## src/rtl/id_ex_if.sv

```systemverilog
// id_ex_if: decode-side inputs, EX-side registered outputs and hazard controls of the ID/EX stage
interface id_ex_if;
  logic RegDst, Branch, MemRead, MemtoReg, MemWrite, ALUSrc, RegWrite, jump, shiftC;
  logic [1:0] ALUOp;
  logic [31:0] pc_plus4, read_data1, read_data2, imm_ext;
  logic [4:0] rs, rt, rd, shamt;
  logic [5:0] funcion;
  logic flush, hold;
  logic ex_RegDst, ex_Branch, ex_MemRead, ex_MemtoReg, ex_MemWrite, ex_ALUSrc, ex_RegWrite, ex_jump, ex_shiftC;
  logic [1:0] ex_ALUOp;
  logic [31:0] ex_pc_plus4, ex_read_data1, ex_read_data2, ex_imm_ext;
  logic [4:0] ex_rs, ex_rt, ex_rd, ex_shamt;
  logic [5:0] ex_funcion;
  logic ctrl_enable, pc_write, if_id_write;
  logic [15:0] stall_count;
  modport master (
    output RegDst, Branch, MemRead, MemtoReg, MemWrite, ALUSrc, RegWrite, jump, shiftC, ALUOp,
           pc_plus4, read_data1, read_data2, imm_ext, rs, rt, rd, shamt, funcion, flush, hold,
    input  ex_RegDst, ex_Branch, ex_MemRead, ex_MemtoReg, ex_MemWrite, ex_ALUSrc, ex_RegWrite,
           ex_jump, ex_shiftC, ex_ALUOp, ex_pc_plus4, ex_read_data1, ex_read_data2, ex_imm_ext,
           ex_rs, ex_rt, ex_rd, ex_shamt, ex_funcion, ctrl_enable, pc_write, if_id_write, stall_count
  );
  modport slave (
    input  RegDst, Branch, MemRead, MemtoReg, MemWrite, ALUSrc, RegWrite, jump, shiftC, ALUOp,
           pc_plus4, read_data1, read_data2, imm_ext, rs, rt, rd, shamt, funcion, flush, hold,
    output ex_RegDst, ex_Branch, ex_MemRead, ex_MemtoReg, ex_MemWrite, ex_ALUSrc, ex_RegWrite,
           ex_jump, ex_shiftC, ex_ALUOp, ex_pc_plus4, ex_read_data1, ex_read_data2, ex_imm_ext,
           ex_rs, ex_rt, ex_rd, ex_shamt, ex_funcion, ctrl_enable, pc_write, if_id_write, stall_count
  );
endinterface

```

## src/rtl/id_ex_stage.sv

```systemverilog
// id_ex_stage: ID/EX pipeline register with load-use hazard detection and saturating stall counter
module id_ex_stage (
  input logic clk,
  input logic reset,
  id_ex_if.slave b
);
  logic hazard;
  assign hazard = b.ex_MemRead && b.ex_rt != 5'd0 && (b.ex_rt == b.rs || b.ex_rt == b.rt);
  assign b.ctrl_enable = !hazard;
  assign b.pc_write = !hazard && !b.hold;
  assign b.if_id_write = !hazard && !b.hold;
  // flush outranks hold so a redirect bubble is never lost; data still loads on flush
  always_ff @(posedge clk or posedge reset)
    if (reset) begin
      {b.ex_RegDst, b.ex_Branch, b.ex_MemRead, b.ex_MemtoReg, b.ex_MemWrite, b.ex_ALUSrc,
       b.ex_RegWrite, b.ex_jump, b.ex_shiftC, b.ex_ALUOp} <= '0;
      {b.ex_pc_plus4, b.ex_read_data1, b.ex_read_data2, b.ex_imm_ext,
       b.ex_rs, b.ex_rt, b.ex_rd, b.ex_shamt, b.ex_funcion} <= '0;
      b.stall_count <= '0;
    end else begin
      if (b.flush || !b.hold) begin
        {b.ex_RegDst, b.ex_Branch, b.ex_MemRead, b.ex_MemtoReg, b.ex_MemWrite, b.ex_ALUSrc,
         b.ex_RegWrite, b.ex_jump, b.ex_shiftC, b.ex_ALUOp} <= b.flush ? 11'd0 :
          {b.RegDst, b.Branch, b.MemRead, b.MemtoReg, b.MemWrite, b.ALUSrc,
           b.RegWrite, b.jump, b.shiftC, b.ALUOp};
        {b.ex_pc_plus4, b.ex_read_data1, b.ex_read_data2, b.ex_imm_ext,
         b.ex_rs, b.ex_rt, b.ex_rd, b.ex_shamt, b.ex_funcion} <=
          {b.pc_plus4, b.read_data1, b.read_data2, b.imm_ext, b.rs, b.rt, b.rd, b.shamt, b.funcion};
      end
      if (hazard && !b.hold && b.stall_count != 16'hffff) b.stall_count <= b.stall_count + 16'd1;
    end
endmodule

```

## src/flat_wrapper.sv

```systemverilog
// flat-port wrapper written by rule: the top's interface ports become plain ports
module id_ex_stage_flat 
  (clk, reset, b_RegDst, b_Branch, b_MemRead, b_MemtoReg, b_MemWrite, b_ALUSrc, b_RegWrite, b_jump, b_shiftC, b_ALUOp, b_pc_plus4, b_read_data1, b_read_data2, b_imm_ext, b_rs, b_rt, b_rd, b_shamt, b_funcion, b_flush, b_hold, b_ex_RegDst, b_ex_Branch, b_ex_MemRead, b_ex_MemtoReg, b_ex_MemWrite, b_ex_ALUSrc, b_ex_RegWrite, b_ex_jump, b_ex_shiftC, b_ex_ALUOp, b_ex_pc_plus4, b_ex_read_data1, b_ex_read_data2, b_ex_imm_ext, b_ex_rs, b_ex_rt, b_ex_rd, b_ex_shamt, b_ex_funcion, b_ctrl_enable, b_pc_write, b_if_id_write, b_stall_count);
  id_ex_if b_i ();
  input logic clk;
  input logic reset;
  input wire logic [$bits(b_i.RegDst)-1:0] b_RegDst;
  input wire logic [$bits(b_i.Branch)-1:0] b_Branch;
  input wire logic [$bits(b_i.MemRead)-1:0] b_MemRead;
  input wire logic [$bits(b_i.MemtoReg)-1:0] b_MemtoReg;
  input wire logic [$bits(b_i.MemWrite)-1:0] b_MemWrite;
  input wire logic [$bits(b_i.ALUSrc)-1:0] b_ALUSrc;
  input wire logic [$bits(b_i.RegWrite)-1:0] b_RegWrite;
  input wire logic [$bits(b_i.jump)-1:0] b_jump;
  input wire logic [$bits(b_i.shiftC)-1:0] b_shiftC;
  input wire logic [$bits(b_i.ALUOp)-1:0] b_ALUOp;
  input wire logic [$bits(b_i.pc_plus4)-1:0] b_pc_plus4;
  input wire logic [$bits(b_i.read_data1)-1:0] b_read_data1;
  input wire logic [$bits(b_i.read_data2)-1:0] b_read_data2;
  input wire logic [$bits(b_i.imm_ext)-1:0] b_imm_ext;
  input wire logic [$bits(b_i.rs)-1:0] b_rs;
  input wire logic [$bits(b_i.rt)-1:0] b_rt;
  input wire logic [$bits(b_i.rd)-1:0] b_rd;
  input wire logic [$bits(b_i.shamt)-1:0] b_shamt;
  input wire logic [$bits(b_i.funcion)-1:0] b_funcion;
  input wire logic [$bits(b_i.flush)-1:0] b_flush;
  input wire logic [$bits(b_i.hold)-1:0] b_hold;
  output wire logic [$bits(b_i.ex_RegDst)-1:0] b_ex_RegDst;
  output wire logic [$bits(b_i.ex_Branch)-1:0] b_ex_Branch;
  output wire logic [$bits(b_i.ex_MemRead)-1:0] b_ex_MemRead;
  output wire logic [$bits(b_i.ex_MemtoReg)-1:0] b_ex_MemtoReg;
  output wire logic [$bits(b_i.ex_MemWrite)-1:0] b_ex_MemWrite;
  output wire logic [$bits(b_i.ex_ALUSrc)-1:0] b_ex_ALUSrc;
  output wire logic [$bits(b_i.ex_RegWrite)-1:0] b_ex_RegWrite;
  output wire logic [$bits(b_i.ex_jump)-1:0] b_ex_jump;
  output wire logic [$bits(b_i.ex_shiftC)-1:0] b_ex_shiftC;
  output wire logic [$bits(b_i.ex_ALUOp)-1:0] b_ex_ALUOp;
  output wire logic [$bits(b_i.ex_pc_plus4)-1:0] b_ex_pc_plus4;
  output wire logic [$bits(b_i.ex_read_data1)-1:0] b_ex_read_data1;
  output wire logic [$bits(b_i.ex_read_data2)-1:0] b_ex_read_data2;
  output wire logic [$bits(b_i.ex_imm_ext)-1:0] b_ex_imm_ext;
  output wire logic [$bits(b_i.ex_rs)-1:0] b_ex_rs;
  output wire logic [$bits(b_i.ex_rt)-1:0] b_ex_rt;
  output wire logic [$bits(b_i.ex_rd)-1:0] b_ex_rd;
  output wire logic [$bits(b_i.ex_shamt)-1:0] b_ex_shamt;
  output wire logic [$bits(b_i.ex_funcion)-1:0] b_ex_funcion;
  output wire logic [$bits(b_i.ctrl_enable)-1:0] b_ctrl_enable;
  output wire logic [$bits(b_i.pc_write)-1:0] b_pc_write;
  output wire logic [$bits(b_i.if_id_write)-1:0] b_if_id_write;
  output wire logic [$bits(b_i.stall_count)-1:0] b_stall_count;
  assign b_i.RegDst = b_RegDst;
  assign b_i.Branch = b_Branch;
  assign b_i.MemRead = b_MemRead;
  assign b_i.MemtoReg = b_MemtoReg;
  assign b_i.MemWrite = b_MemWrite;
  assign b_i.ALUSrc = b_ALUSrc;
  assign b_i.RegWrite = b_RegWrite;
  assign b_i.jump = b_jump;
  assign b_i.shiftC = b_shiftC;
  assign b_i.ALUOp = b_ALUOp;
  assign b_i.pc_plus4 = b_pc_plus4;
  assign b_i.read_data1 = b_read_data1;
  assign b_i.read_data2 = b_read_data2;
  assign b_i.imm_ext = b_imm_ext;
  assign b_i.rs = b_rs;
  assign b_i.rt = b_rt;
  assign b_i.rd = b_rd;
  assign b_i.shamt = b_shamt;
  assign b_i.funcion = b_funcion;
  assign b_i.flush = b_flush;
  assign b_i.hold = b_hold;
  assign b_ex_RegDst = b_i.ex_RegDst;
  assign b_ex_Branch = b_i.ex_Branch;
  assign b_ex_MemRead = b_i.ex_MemRead;
  assign b_ex_MemtoReg = b_i.ex_MemtoReg;
  assign b_ex_MemWrite = b_i.ex_MemWrite;
  assign b_ex_ALUSrc = b_i.ex_ALUSrc;
  assign b_ex_RegWrite = b_i.ex_RegWrite;
  assign b_ex_jump = b_i.ex_jump;
  assign b_ex_shiftC = b_i.ex_shiftC;
  assign b_ex_ALUOp = b_i.ex_ALUOp;
  assign b_ex_pc_plus4 = b_i.ex_pc_plus4;
  assign b_ex_read_data1 = b_i.ex_read_data1;
  assign b_ex_read_data2 = b_i.ex_read_data2;
  assign b_ex_imm_ext = b_i.ex_imm_ext;
  assign b_ex_rs = b_i.ex_rs;
  assign b_ex_rt = b_i.ex_rt;
  assign b_ex_rd = b_i.ex_rd;
  assign b_ex_shamt = b_i.ex_shamt;
  assign b_ex_funcion = b_i.ex_funcion;
  assign b_ctrl_enable = b_i.ctrl_enable;
  assign b_pc_write = b_i.pc_write;
  assign b_if_id_write = b_i.if_id_write;
  assign b_stall_count = b_i.stall_count;
  id_ex_stage u_core (.clk(clk), .reset(reset), .b(b_i));
endmodule
```

## config.mk

```make
export PLATFORM = ihp-sg13g2
export DESIGN_NAME = id_ex_stage_flat
export DESIGN_NICKNAME = d
export VERILOG_FILES = /design/src/rtl/id_ex_if.sv /design/src/rtl/id_ex_stage.sv /design/src/flat_wrapper.sv
export SDC_FILE = /design/constraint.sdc
export NUM_CORES = 1
export LEC_CHECK = 0
export BUFFER_PORTS_ARGS = -buffer_cell sg13g2_buf_2
export CAP_MARGIN = 5
export CORE_ASPECT_RATIO = 1.75
export CORE_UTILIZATION = 48
export CTS_BUF_LIST = sg13g2_buf_16
export CTS_CLUSTER_DIAMETER = 80
export DETAILED_ROUTE_END_ITERATION = 7
export GPL_TIMING_DRIVEN = 0
export PLACE_DENSITY = 0.82
export SETUP_SLACK_MARGIN = 0.4
export SLEW_MARGIN = 20
export SYNTH_ARGS = -nofsm -noshare
export SYNTH_HDL_FRONTEND = slang
export SYNTH_SLANG_ARGS = --single-unit
```

## constraint.sdc

```tcl
create_clock -name clk -period 4.79 [get_ports clk]
set_input_delay 0.958 -clock clk [delete_from_list [all_inputs] [get_ports clk]]
set_output_delay 0.958 -clock clk [all_outputs]
set_load 0.05 [all_outputs]
```

; Yosys cells after proc, flatten, opt, wreduce, memory -nomap -nowiden
; Cells that the tools add are included.
; Widths: inputs -> output; s select.
[classes]
muxes = 1
add_sub_neg = 1
eq_ne = 3
n_reduce_logical = 10
[ops]
columns = cell, n
row1 = $add 16x1->16 const B, 1
row2 = $ne 16x16->1 const B, 1
row3 = $mux 11, 1
row4 = $eq 5x5->1, 2
row5 = $logic_and 1x1->1, 5
row6 = $reduce_bool 5->1, 1
row7 = $logic_not 1->1, 2
row8 = $logic_or 1x1->1, 2
[totals]
regBits = 181
output_inout_bits = 184
word_cells = 35

; Logic depth before layout (Yosys ltp)
; Gate-level depths: netlist of the first run.
[logic_depth]
depth_word = 5
ltp_mapped = 7

; Worst setup path before layout of the first run
; OpenSTA, ideal clock, no wires.
[synth_path]
path_type = input to output
from = input port b_rt[2]
to = output port b_pc_write
path_buffers = 1
arrival_time_ns = 2.131
cell_stages = 6
slack_ns = 1.701
cell_sequence = xor2_1 -> nor2_1 -> a22oi_1 -> nand2b_1 -> nor2b_1 -> buf_1
[synth_between]
elab_chain_cells = 5
[synth_rtl]
columns = item, line
row1 = start: declaration, flat_wrapper.sv:22  ; input wire logic [$bits(b_i.rt)-1:0] b_rt;
row2 = $eq 5x5->1, id_ex_stage.sv:8  ; assign hazard = b.ex_MemRead && b.ex_rt != 5'd0 && (b.ex_rt == b.rs || b.ex_rt == b.rt);
row3 = $logic_or 1x1->1, id_ex_stage.sv:8
row4 = $logic_and 1x1->1, id_ex_stage.sv:8
row5 = $logic_not 1->1, --
row6 = named net b_ctrl_enable, flat_wrapper.sv:47  ; output wire logic [$bits(b_i.ctrl_enable)-1:0] b_ctrl_enable;
row7 = $logic_and 1x1->1, id_ex_stage.sv:10  ; assign b.pc_write = !hazard && !b.hold;
row8 = end: declaration, flat_wrapper.sv:48  ; output wire logic [$bits(b_i.pc_write)-1:0] b_pc_write;
; The timed path passes the listed nets, and every way through them passes these cells.

; Final worst setup path of the first run
[layout_path]
from = input port b_rs[0]
to = output port b_pc_write
[layout_between]
elab_chain_cells = 5
[layout_rtl]
columns = item, line
row1 = start: declaration, flat_wrapper.sv:21  ; input wire logic [$bits(b_i.rs)-1:0] b_rs;
row2 = $eq 5x5->1, id_ex_stage.sv:8
row3 = $logic_or 1x1->1, id_ex_stage.sv:8
row4 = $logic_and 1x1->1, id_ex_stage.sv:8
row5 = $logic_not 1->1, id_ex_stage.sv:10
row6 = $logic_and 1x1->1, id_ex_stage.sv:10
; Every way passes these cells.

==> results of run 1 <==
-- cells in the mapped netlist (all sizes together) --
cell type | instances | area share
a21oi | 12 | 0.0086
nor2 | 3 | 0.0016
nor4 | 7 | 0.0082
a21o | 2 | 0.0019
a22oi | 2 | 0.0016
nand4 | 6 | 0.0049
and4 | 2 | 0.0023
dfrbpq | 181 | 0.67
xor2 | 21 | 0.023
xnor2 | 1 | 0.0011
o21ai | 1 | 0.00069
or3 | 1 | 0.00096
nand3 | 1 | 0.00069
buf | 28 | 0.023
nand2b | 14 | 0.0096
nor3 | 13 | 0.011
mux2 | 156 | 0.21
and2 | 3 | 0.0021
nand2 | 20 | 0.011
and3 | 2 | 0.0019
nor2b | 1 | 0.00069
inv | 5 | 0.0021
-- cell usage in the layout, fill, tap and decap left out, drive strengths merged, types with 3 or more instances in the layout --
cell type | netlist | routed
a21oi | 12 | 12
and2 | 3 | 3
buf | 28 | 482
dfrbpq | 181 | 181
inv | 5 | 16
mux2 | 156 | 156
nand2 | 20 | 20
nand2b | 14 | 14
nand4 | 6 | 6
nor2 | 3 | 3
nor3 | 13 | 13
nor4 | 7 | 7
xor2 | 21 | 21
-- critical path, stage by stage --
cell and delay, ns:
buf_2 0.07, xor2_1 0.11, nor3_1 0.17, a22oi_1 0.13, nand2b_1 0.14, nor2b_1 0.12
buf_1 0.09, buf_2 0.13
-- routing by layer --
layer / global-route usage / wire (um) / vias up
Metal5: 0 / 0 / -
Metal4: 0.001643 / 403 / 0
Metal3: 0.1809 / 16190 / 63
Metal2: 0.2742 / 17720 / 2534
Metal1: - / - / 2775
-- cell type report --
cell class / instances / area, um^2
clock inverter: 11 / 59.88
inverter: 5 / 27.22
clock buffer: 49 / 2223
timing repair buffer: 405 / 3576
fill: 1112 / 7891
sequential: 181 / 8867
buffer: 28 / 306.6
multi-input combinational: 268 / 4042
-- through the flow --
step / worst slack, ns / TNS [ns] / utilization / hold slack, ns / power (W)
floorplan: 0.5507 / 0 / - / 0.4126 / 0.002529
global placement: -0.5242 / -84.91 / 0.6086 / 0.2760 / 0.002711
detailed placement: 1.951 / 0 / 0.6231 / 0.2810 / 0.002704
CTS: 1.905 / 0 / 0.7077 / 0.2887 / 0.004761
global route: 1.833 / 0 / 0.7077 / 0.2938 / 0.004854
finish: 1.919 / 0 / 0.7077 / 0.2858 / 0.004745
-- path summary, 6_finish.rpt --
| kind | to | depth (start not counted) | slack [ns] |
|---|---|---|---|
| max reg2reg | u_core.b.stall_count[4]$_DFFE_PP0P_ | 7 | 3.34 |
| max in group asynchronous | u_core.b.ex_read_data1[4]$_DFFE_PP0P_ | 7 | 2.73 |
| min in group asynchronous | u_core.b.ex_read_data2[1]$_DFFE_PP0P_ | 4 | 1.17 |
| min | u_core.b.stall_count[4]$_DFFE_PP0P_ | 1 | 0.29 |
| min reg2reg | u_core.b.stall_count[4]$_DFFE_PP0P_ | 1 | 0.29 |
| max | b_pc_write | 8 | 1.92 |
-- logic make-up (layout without fill, tap and decap cells) --
kind of cell | after synthesis | in the layout | share of synthesized area
flops | 181 | 181 | 0.6695
compound gates | 17 | 17 | 0.01287
xor+xnor | 22 | 22 | 0.02411
buf+inv | 33 | 498 | 0.02521
simple gates | 73 | 73 | 0.05453
mux | 156 | 156 | 0.2137
-- registers in the layout, indices dropped and copies added, names as in the netlist --
name,count
u_core.b.ex_imm_ext,32
u_core.b.ex_pc_plus4,32
u_core.b.ex_read_data1,32
u_core.b.ex_read_data2,32
u_core.b.stall_count,16
u_core.b.ex_funcion,6
u_core.b.ex_rd,5
u_core.b.ex_rs,5
u_core.b.ex_rt,5
u_core.b.ex_shamt,5
u_core.b.ex_ALUOp,2
u_core.b.ex_ALUSrc,1
u_core.b.ex_Branch,1
u_core.b.ex_MemRead,1
u_core.b.ex_MemWrite,1
u_core.b.ex_MemtoReg,1
u_core.b.ex_RegDst,1
u_core.b.ex_RegWrite,1
u_core.b.ex_jump,1
u_core.b.ex_shiftC,1
-- power by group through the flow --
stage          Combinational (W)  Sequential, W  Clock (W)
2_1_floorplan           0.000125        0.00240          0
3_3_place_gp            0.000487        0.00222          0
3_5_place_dp            0.000507        0.00220          0
4_1_cts                 0.000510        0.00219    0.00206
5_1_grt                 0.000529        0.00220    0.00213
6_report                0.000507        0.00219    0.00205
==> reports/results.ini, run 1 <==
[worst_setup_path]
cp.required_ns=3.83
cp_max_fo=2
end_kind=primary output
r2r_start=u_core.b.stall_count[7]$_DFFE_PP0P_
critical_path_class=primary input to primary output
crit_arrival_ns=1.91
critPathLaunchType=primary input
crit_start=b_rs[0]

[global_routing]
grt_max_degree=17
gr-usage-all-layers=0.1116
grt.overflow.total=0
first_global_vias=6005
grt_pass1_wl_um=49650
antenna_found_initial=0

[run]
cap_violations=0

[cts]
cts.clk_slew.worst_paths_ns=0.02
post_cts_resized=0
cts_buffers=49
htree_levels=5
postCtsHoldBufs=0
cts_setup_buffers=0
clock-root-buffer=buf_16
clkSinkCount=181
cts_tree=done
clk_path_buf_depth=3
clk_latency_ns=0.28

[logic_synthesis]
synth_cell_types=29
yosysWarnings=1
syn_area_mm2=0.01324
avgSynthCellArea_um2=27.48
syn-num-nets=651
synth_seq_cells=181
ys_seq_area_frac=0.6695
synth_cells=482

[floorplanning]
tap_cells=0
ioPinCount=353
dieArea_mm2=0.04090
num_rows=57
start_util=0.4906
fp.dieH_um=254.7
core_mm2=0.02699
dieWidth_um=160.6

[power_and_ir_drop]
combinationalPowerShare=0.107
p_leak_nw=684.2
swShare=0.1956
vdd_drop_max_mv=5.742
pwr-share-clk=0.432
power_density_mw_per_mm2=248.4
seq_power_share=0.461
p_int_w=0.003816
switching_power_w=0.0009283

[placement]
place_inst=887
place_area_mm2=0.01682
io_buffers=351
dpl.hpwl_um=26940
gp_congestion=0.6357

[timing]
rsz0062_at_grt=false
tightest_slew_ns=0.3382
setup_violations=0
fin_crit_ns=2.871
fmax_mhz=348.3
min_period_over_period=0.5994
skew_ns=0.003671
hold_viol=0
finalMaxSlewViolations=0
drv_fanout=1
slew_headroom=0.8651

[run_status]
status=finished with violations
violations=fanout limit

[final_layout]
diodes=0
finalNonFillerCells=947
syn2layout_area_growth_pct=44.24
final_cell_area_mm2=0.01910
fin_nets=1107
drive_above_1_share=0.4541

[routing]
via_count=5372
viasPerCell=5.673
ant_nets=0
wl_um=34320
drt-initial-drc-count=258
drc=0
firstDrtPassIters=6
routedWlPerCell_um=36.24

[worst_hold_path]
hold_start=u_core.b.stall_count[4]$_DFFE_PP0P_
hold_path_class=register to register

No activity file was read; power rests on OpenSTA's default activity.
==> run 2, diff against run 1 <==
Clock period 4.79 ns to 3 ns, I/O delays scaled along.
==> reports/results.ini, run 2 (same netlist as run 1, synthesis figures left out) <==
[routing]
wl_metal3_um=15870
routedWlPerCell_um=36.19
ant_nets=0
wirelength_metal2_um=17900
routed.top_layer=Metal4
drc=0
via_count=5416
firstDrtPassIters=5
drt-initial-drc-count=182
wl_um=34280
wl_metal4_um=507
viasPerCell=5.719

[cts]
postCtsHoldBufs=0
htree_levels=5
cts_buffers=49
cts_setup_buffers=0
clk_path_buf_depth=3
cts_tree=done
clk_latency_ns=0.29
post_cts_resized=0
clock-root-buffer=buf_16
clkSinkCount=181
cts.clk_slew.worst_paths_ns=0.02

[final_layout]
final_cell_area_mm2=0.01910
finalNonFillerCells=947
fillers=1084
diodes=0
drive_above_1_share=0.4551
seqCellArea_mm2=0.008867
fin_nets=1107
layout_common_cells=368 x buf_2, 181 x dfrbpq_1, 156 x mux2_1, 60 x buf_1, 49 x buf_16
final_common_cell=buf_2
syn2layout_area_growth_pct=44.25
multi_input_area_mm2=0.004042

[worst_hold_path]
hold_path_class=register to register

[timing]
rsz0062_at_grt=false
fmax_mhz=457.5
holdWs_ns=0.2838
fin_crit_ns=2.186
finalMaxSlewViolations=0
tightest_slew_ns=0.3210
drv_fanout=1
setup_violations=0
skew_ns=0.01171
slew_headroom=0.8720
hold_viol=0
setup_tns_ns=0
min_period_over_period=0.7286

[floorplanning]
start_util=0.4906
dieWidth_um=160.6
fp.dieH_um=254.7
ioPinCount=353
dieArea_mm2=0.04090
core_mm2=0.02699
num_rows=57
tap_cells=0

[global_routing]
grt_max_degree=17
gr-usage-all-layers=0.1114
antenna_found_initial=0
grt_pass1_wl_um=50080
first_global_vias=6135
grt.overflow.total=0

[power_and_ir_drop]
vdd_drop_max_mv=9.448
p_leak_nw=691.0
power_density_mw_per_mm2=397.4

[worst_setup_path]
cp.required_ns=2.40
end_kind=primary output
cp_max_fo=8
crit_arrival_ns=1.59
critPathLaunchType=register
critical_path_class=register to primary output

[run_status]
status=finished with violations
violations=fanout limit

[run]
cap_violations=0

[placement]
io_buffers=351
dpl.hpwl_um=26740
gp_congestion=0.6224
place_inst=887
place_area_mm2=0.01682

## run 2: area by class of cell
class,count,area share
flip-flops and latches,181,0.4641
inverters,5,0.001520
multi-input cells,268,0.2116
clock buffers,49,0.1163
clock inverters,11,0.003134
plain buffers,28,0.01605
repair buffers,405,0.1872
## run 2: final timing paths
path | from | end | slack, ns | depth (start not counted)
worst max-delay path | u_core.b.ex_rt[2]$_DFFE_PP0P_ | b_pc_write | 0.81 | 6
worst min-delay path | u_core.b.stall_count[4]$_DFFE_PP0P_ | u_core.b.stall_count[4]$_DFFE_PP0P_ | 0.28 | 1
worst max register to register | u_core.b.ex_rt[4]$_DFFE_PP0P_ | u_core.b.stall_count[3]$_DFFE_PP0P_ | 1.47 | 8
worst min register to register | u_core.b.stall_count[4]$_DFFE_PP0P_ | u_core.b.stall_count[4]$_DFFE_PP0P_ | 0.28 | 1
max in group asynchronous | reset | u_core.b.ex_read_data2[1]$_DFFE_PP0P_ | 1.48 | 6
min in group asynchronous | reset | u_core.b.ex_read_data1[1]$_DFFE_PP0P_ | 0.90 | 4
## run 2: stage by stage
| step | utilization | power (W) | worst slack [ns] |
|---|---|---|---|
| 3_5_place_dp | 0.6232 | 0.004317 | 0.8613 |
| 4_1_cts | 0.7077 | 0.007616 | 0.8257 |
| 6_report | 0.7077 | 0.007592 | 0.8141 |
| 5_1_grt | 0.7077 | 0.007774 | 0.7213 |
| 2_1_floorplan | - | 0.004017 | 0.6271 |
| 3_3_place_gp | 0.6087 | 0.004303 | -0.005641 |
## run 2: per-layer routing
| layer | up-vias | GRT usage |
|---|---|---|
| Metal2 | 2556 | 0.2722 |
| Metal5 | - | 0 |
| Metal3 | 89 | 0.1812 |
| Metal4 | 0 | 0.002081 |
| Metal1 | 2771 | - |
## run 2: power by group
part	internal (W)	switching, W	total, W
clock network	0.00238	0.000913	0.00329
registers	0.00342	0.0000723	0.00349
logic	0.000296	0.000514	0.000809
total	0.00609	0.00150	0.00759
## run 2: critical path, cell delays in order, from the launching register on
cell	delay, ns
dfrbpq_1	0.23
nor4_1	0.32
a21oi_2	0.24
nand2b_1	0.12
nor2b_1	0.16
buf_1	0.10
buf_2	0.14
==> run 3, diff against run 2 <==
Clock period 3 ns to 2.3 ns, I/O delays scaled along.
==> reports/results.ini, run 3 (same netlist as run 1, synthesis figures left out) <==
[routing]
drt-initial-drc-count=261
via_count=5485
drc=0
ant_nets=0
routedWlPerCell_um=36.50
wl_um=34570
firstDrtPassIters=4
viasPerCell=5.792

[floorplanning]
dieWidth_um=160.6
num_rows=57
fp.dieH_um=254.7
start_util=0.4906
dieArea_mm2=0.04090
ioPinCount=353
core_mm2=0.02699
tap_cells=0

[power_and_ir_drop]
p_total_w=0.009917
combinationalPowerShare=0.108
switching_power_w=0.001965
seq_power_share=0.459
vdd_drop_max_mv=10.91
p_int_w=0.007951
swShare=0.1982
pwr-share-clk=0.433
p_leak_nw=691.8
power_density_mw_per_mm2=517.7

[timing]
setup_violations=0
rsz0062_at_grt=false
skew_ns=0.01635
drv_fanout=1
finalMaxSlewViolations=0
slew_headroom=0.8854
setup_tns_ns=0
min_period_over_period=0.7806
tightest_slew_ns=0.2874
fin_crit_ns=1.795
fmax_mhz=557.0
hold_viol=0

[final_layout]
drive_above_1_share=0.4625
final_cell_area_mm2=0.01916
layout_common_cells=368 x buf_2, 179 x dfrbpq_1, 156 x mux2_1, 59 x buf_1, 49 x buf_16
final_common_cell=buf_2
syn2layout_area_growth_pct=44.65
diodes=0
fin_nets=1107

[worst_setup_path]
crit_slowest_cell=dfrbpq_1
critical_path_class=register to primary output
worstPathCellList=xor2_1, nor2_1, a22oi_1, nand2b_1, nor2b_2, buf_8, buf_2
max_stage_delay_ns=0.25
crit_buf_inv=2
critPathLaunchType=register
cp.required_ns=1.84
cp_max_fo=5
crit_family=simple AND/OR/NAND/NOR gates
end_kind=primary output
crit_arrival_ns=1.34

[global_routing]
gr-usage-all-layers=0.1116
grt.overflow.total=0
grt_max_degree=17
grt_pass1_wl_um=49920
antenna_found_initial=0
first_global_vias=5987

[cts]
clk_path_buf_depth=3
clk_latency_ns=0.29
cts_tree=done
clock-root-buffer=buf_16
cts_buffers=49
postCtsHoldBufs=0
cts.clk_slew.worst_paths_ns=0.02
clkSinkCount=181
htree_levels=5

[worst_hold_path]
hold_path_class=register to register

[placement]
place_area_mm2=0.01684
gp_congestion=0.6236
io_buffers=351
dpl.hpwl_um=26830

[run_status]
violations=fanout limit
status=finished with violations

[run]
cap_violations=0

run 3: cell types whose count changed in the layout (fill, tap and decap cells not counted), moves of 2 or more:
cell	previous run	this run
nor3_2	3	5
nor3_1	10	8
dfrbpq_2	0	2
dfrbpq_1	181	179
run 3: metal layers:
layer | track usage | wire length (um)
Metal3 | 0.1838 | 16370
Metal5 | 0 | 0
Metal4 | 0.001205 | 424
Metal2 | 0.2706 | 17770
run 3: path summary, 6_finish.rpt:
| kind | from | endpoint | slack [ns] | cells past startpoint |
|---|---|---|---|---|
| worst max register to register | u_core.b.stall_count[6]$_DFFE_PP0P_ | u_core.b.stall_count[4]$_DFFE_PP0P_ | 0.84 | 7 |
| worst min register to register | u_core.b.stall_count[1]$_DFFE_PP0P_ | u_core.b.stall_count[1]$_DFFE_PP0P_ | 0.29 | 1 |
| max in group asynchronous | reset | u_core.b.ex_read_data2[13]$_DFFE_PP0P_ | 0.73 | 7 |
| worst min-delay path | u_core.b.stall_count[1]$_DFFE_PP0P_ | u_core.b.stall_count[1]$_DFFE_PP0P_ | 0.29 | 1 |
| worst max-delay path | u_core.b.ex_rt[3]$_DFFE_PP0P_ | b_pc_write | 0.50 | 7 |
| min in group asynchronous | reset | u_core.b.ex_rt[4]$_DFFE_PP0P_ | 0.78 | 4 |
run 3: power groups by stage:
| stage | Sequential [W] | Combinational, W | Clock [W] |
|---|---|---|---|
| 2_1_floorplan | 0.00497 | 0.000263 | 0 |
| 3_3_place_gp | 0.00458 | 0.00102 | 0 |
| 3_5_place_dp | 0.00457 | 0.00106 | 0 |
| 4_1_cts | 0.00456 | 0.00107 | 0.00433 |
| 5_1_grt | 0.00457 | 0.00111 | 0.00447 |
| 6_report | 0.00456 | 0.00107 | 0.00429 |
run 3: stage by stage:
step | hold slack [ns] | util | cells | worst slack, ns
floorplan | 0.4126 | - | 482 | 0.4020
finish | 0.2917 | 0.7097 | 947 | 0.5046
global route | 0.2840 | 0.7097 | 947 | 0.4083
detailed placement | 0.2885 | 0.6239 | 885 | 0.3894
global placement | 0.2762 | 0.6099 | 833 | 0.3925
CTS | 0.2962 | 0.7085 | 945 | 0.4297
run 3: what timing repair did:
| item | CTS | global route |
|---|---|---|
| setup buffers | 0 | 2 |
| resized for setup | 0 | 4 |
| hold endpoints to repair | 0 | 0 |
| setup endpoints to repair | 0 | 2 |
run 3: cell type report:
cell class | count | area [um^2]
Buffer | 28 | 323.0
Clock inverter | 11 | 59.88
Timing Repair Buffer | 405 | 3576
Multi-Input combinational cell | 268 | 4072
Clock buffer | 49 | 2223
Inverter | 5 | 32.66
Fill cell | 1069 | 7836
Sequential cell | 181 | 8871
run 3: worst register-to-register path, stage delays in order, from the launching register on:
cell      delay, ns
dfrbpq_1       0.23
and4_2         0.23
nand4_1        0.14
nor4_2         0.21
buf_8          0.13
buf_1          0.18
nor4_1         0.10
xor2_1         0.10
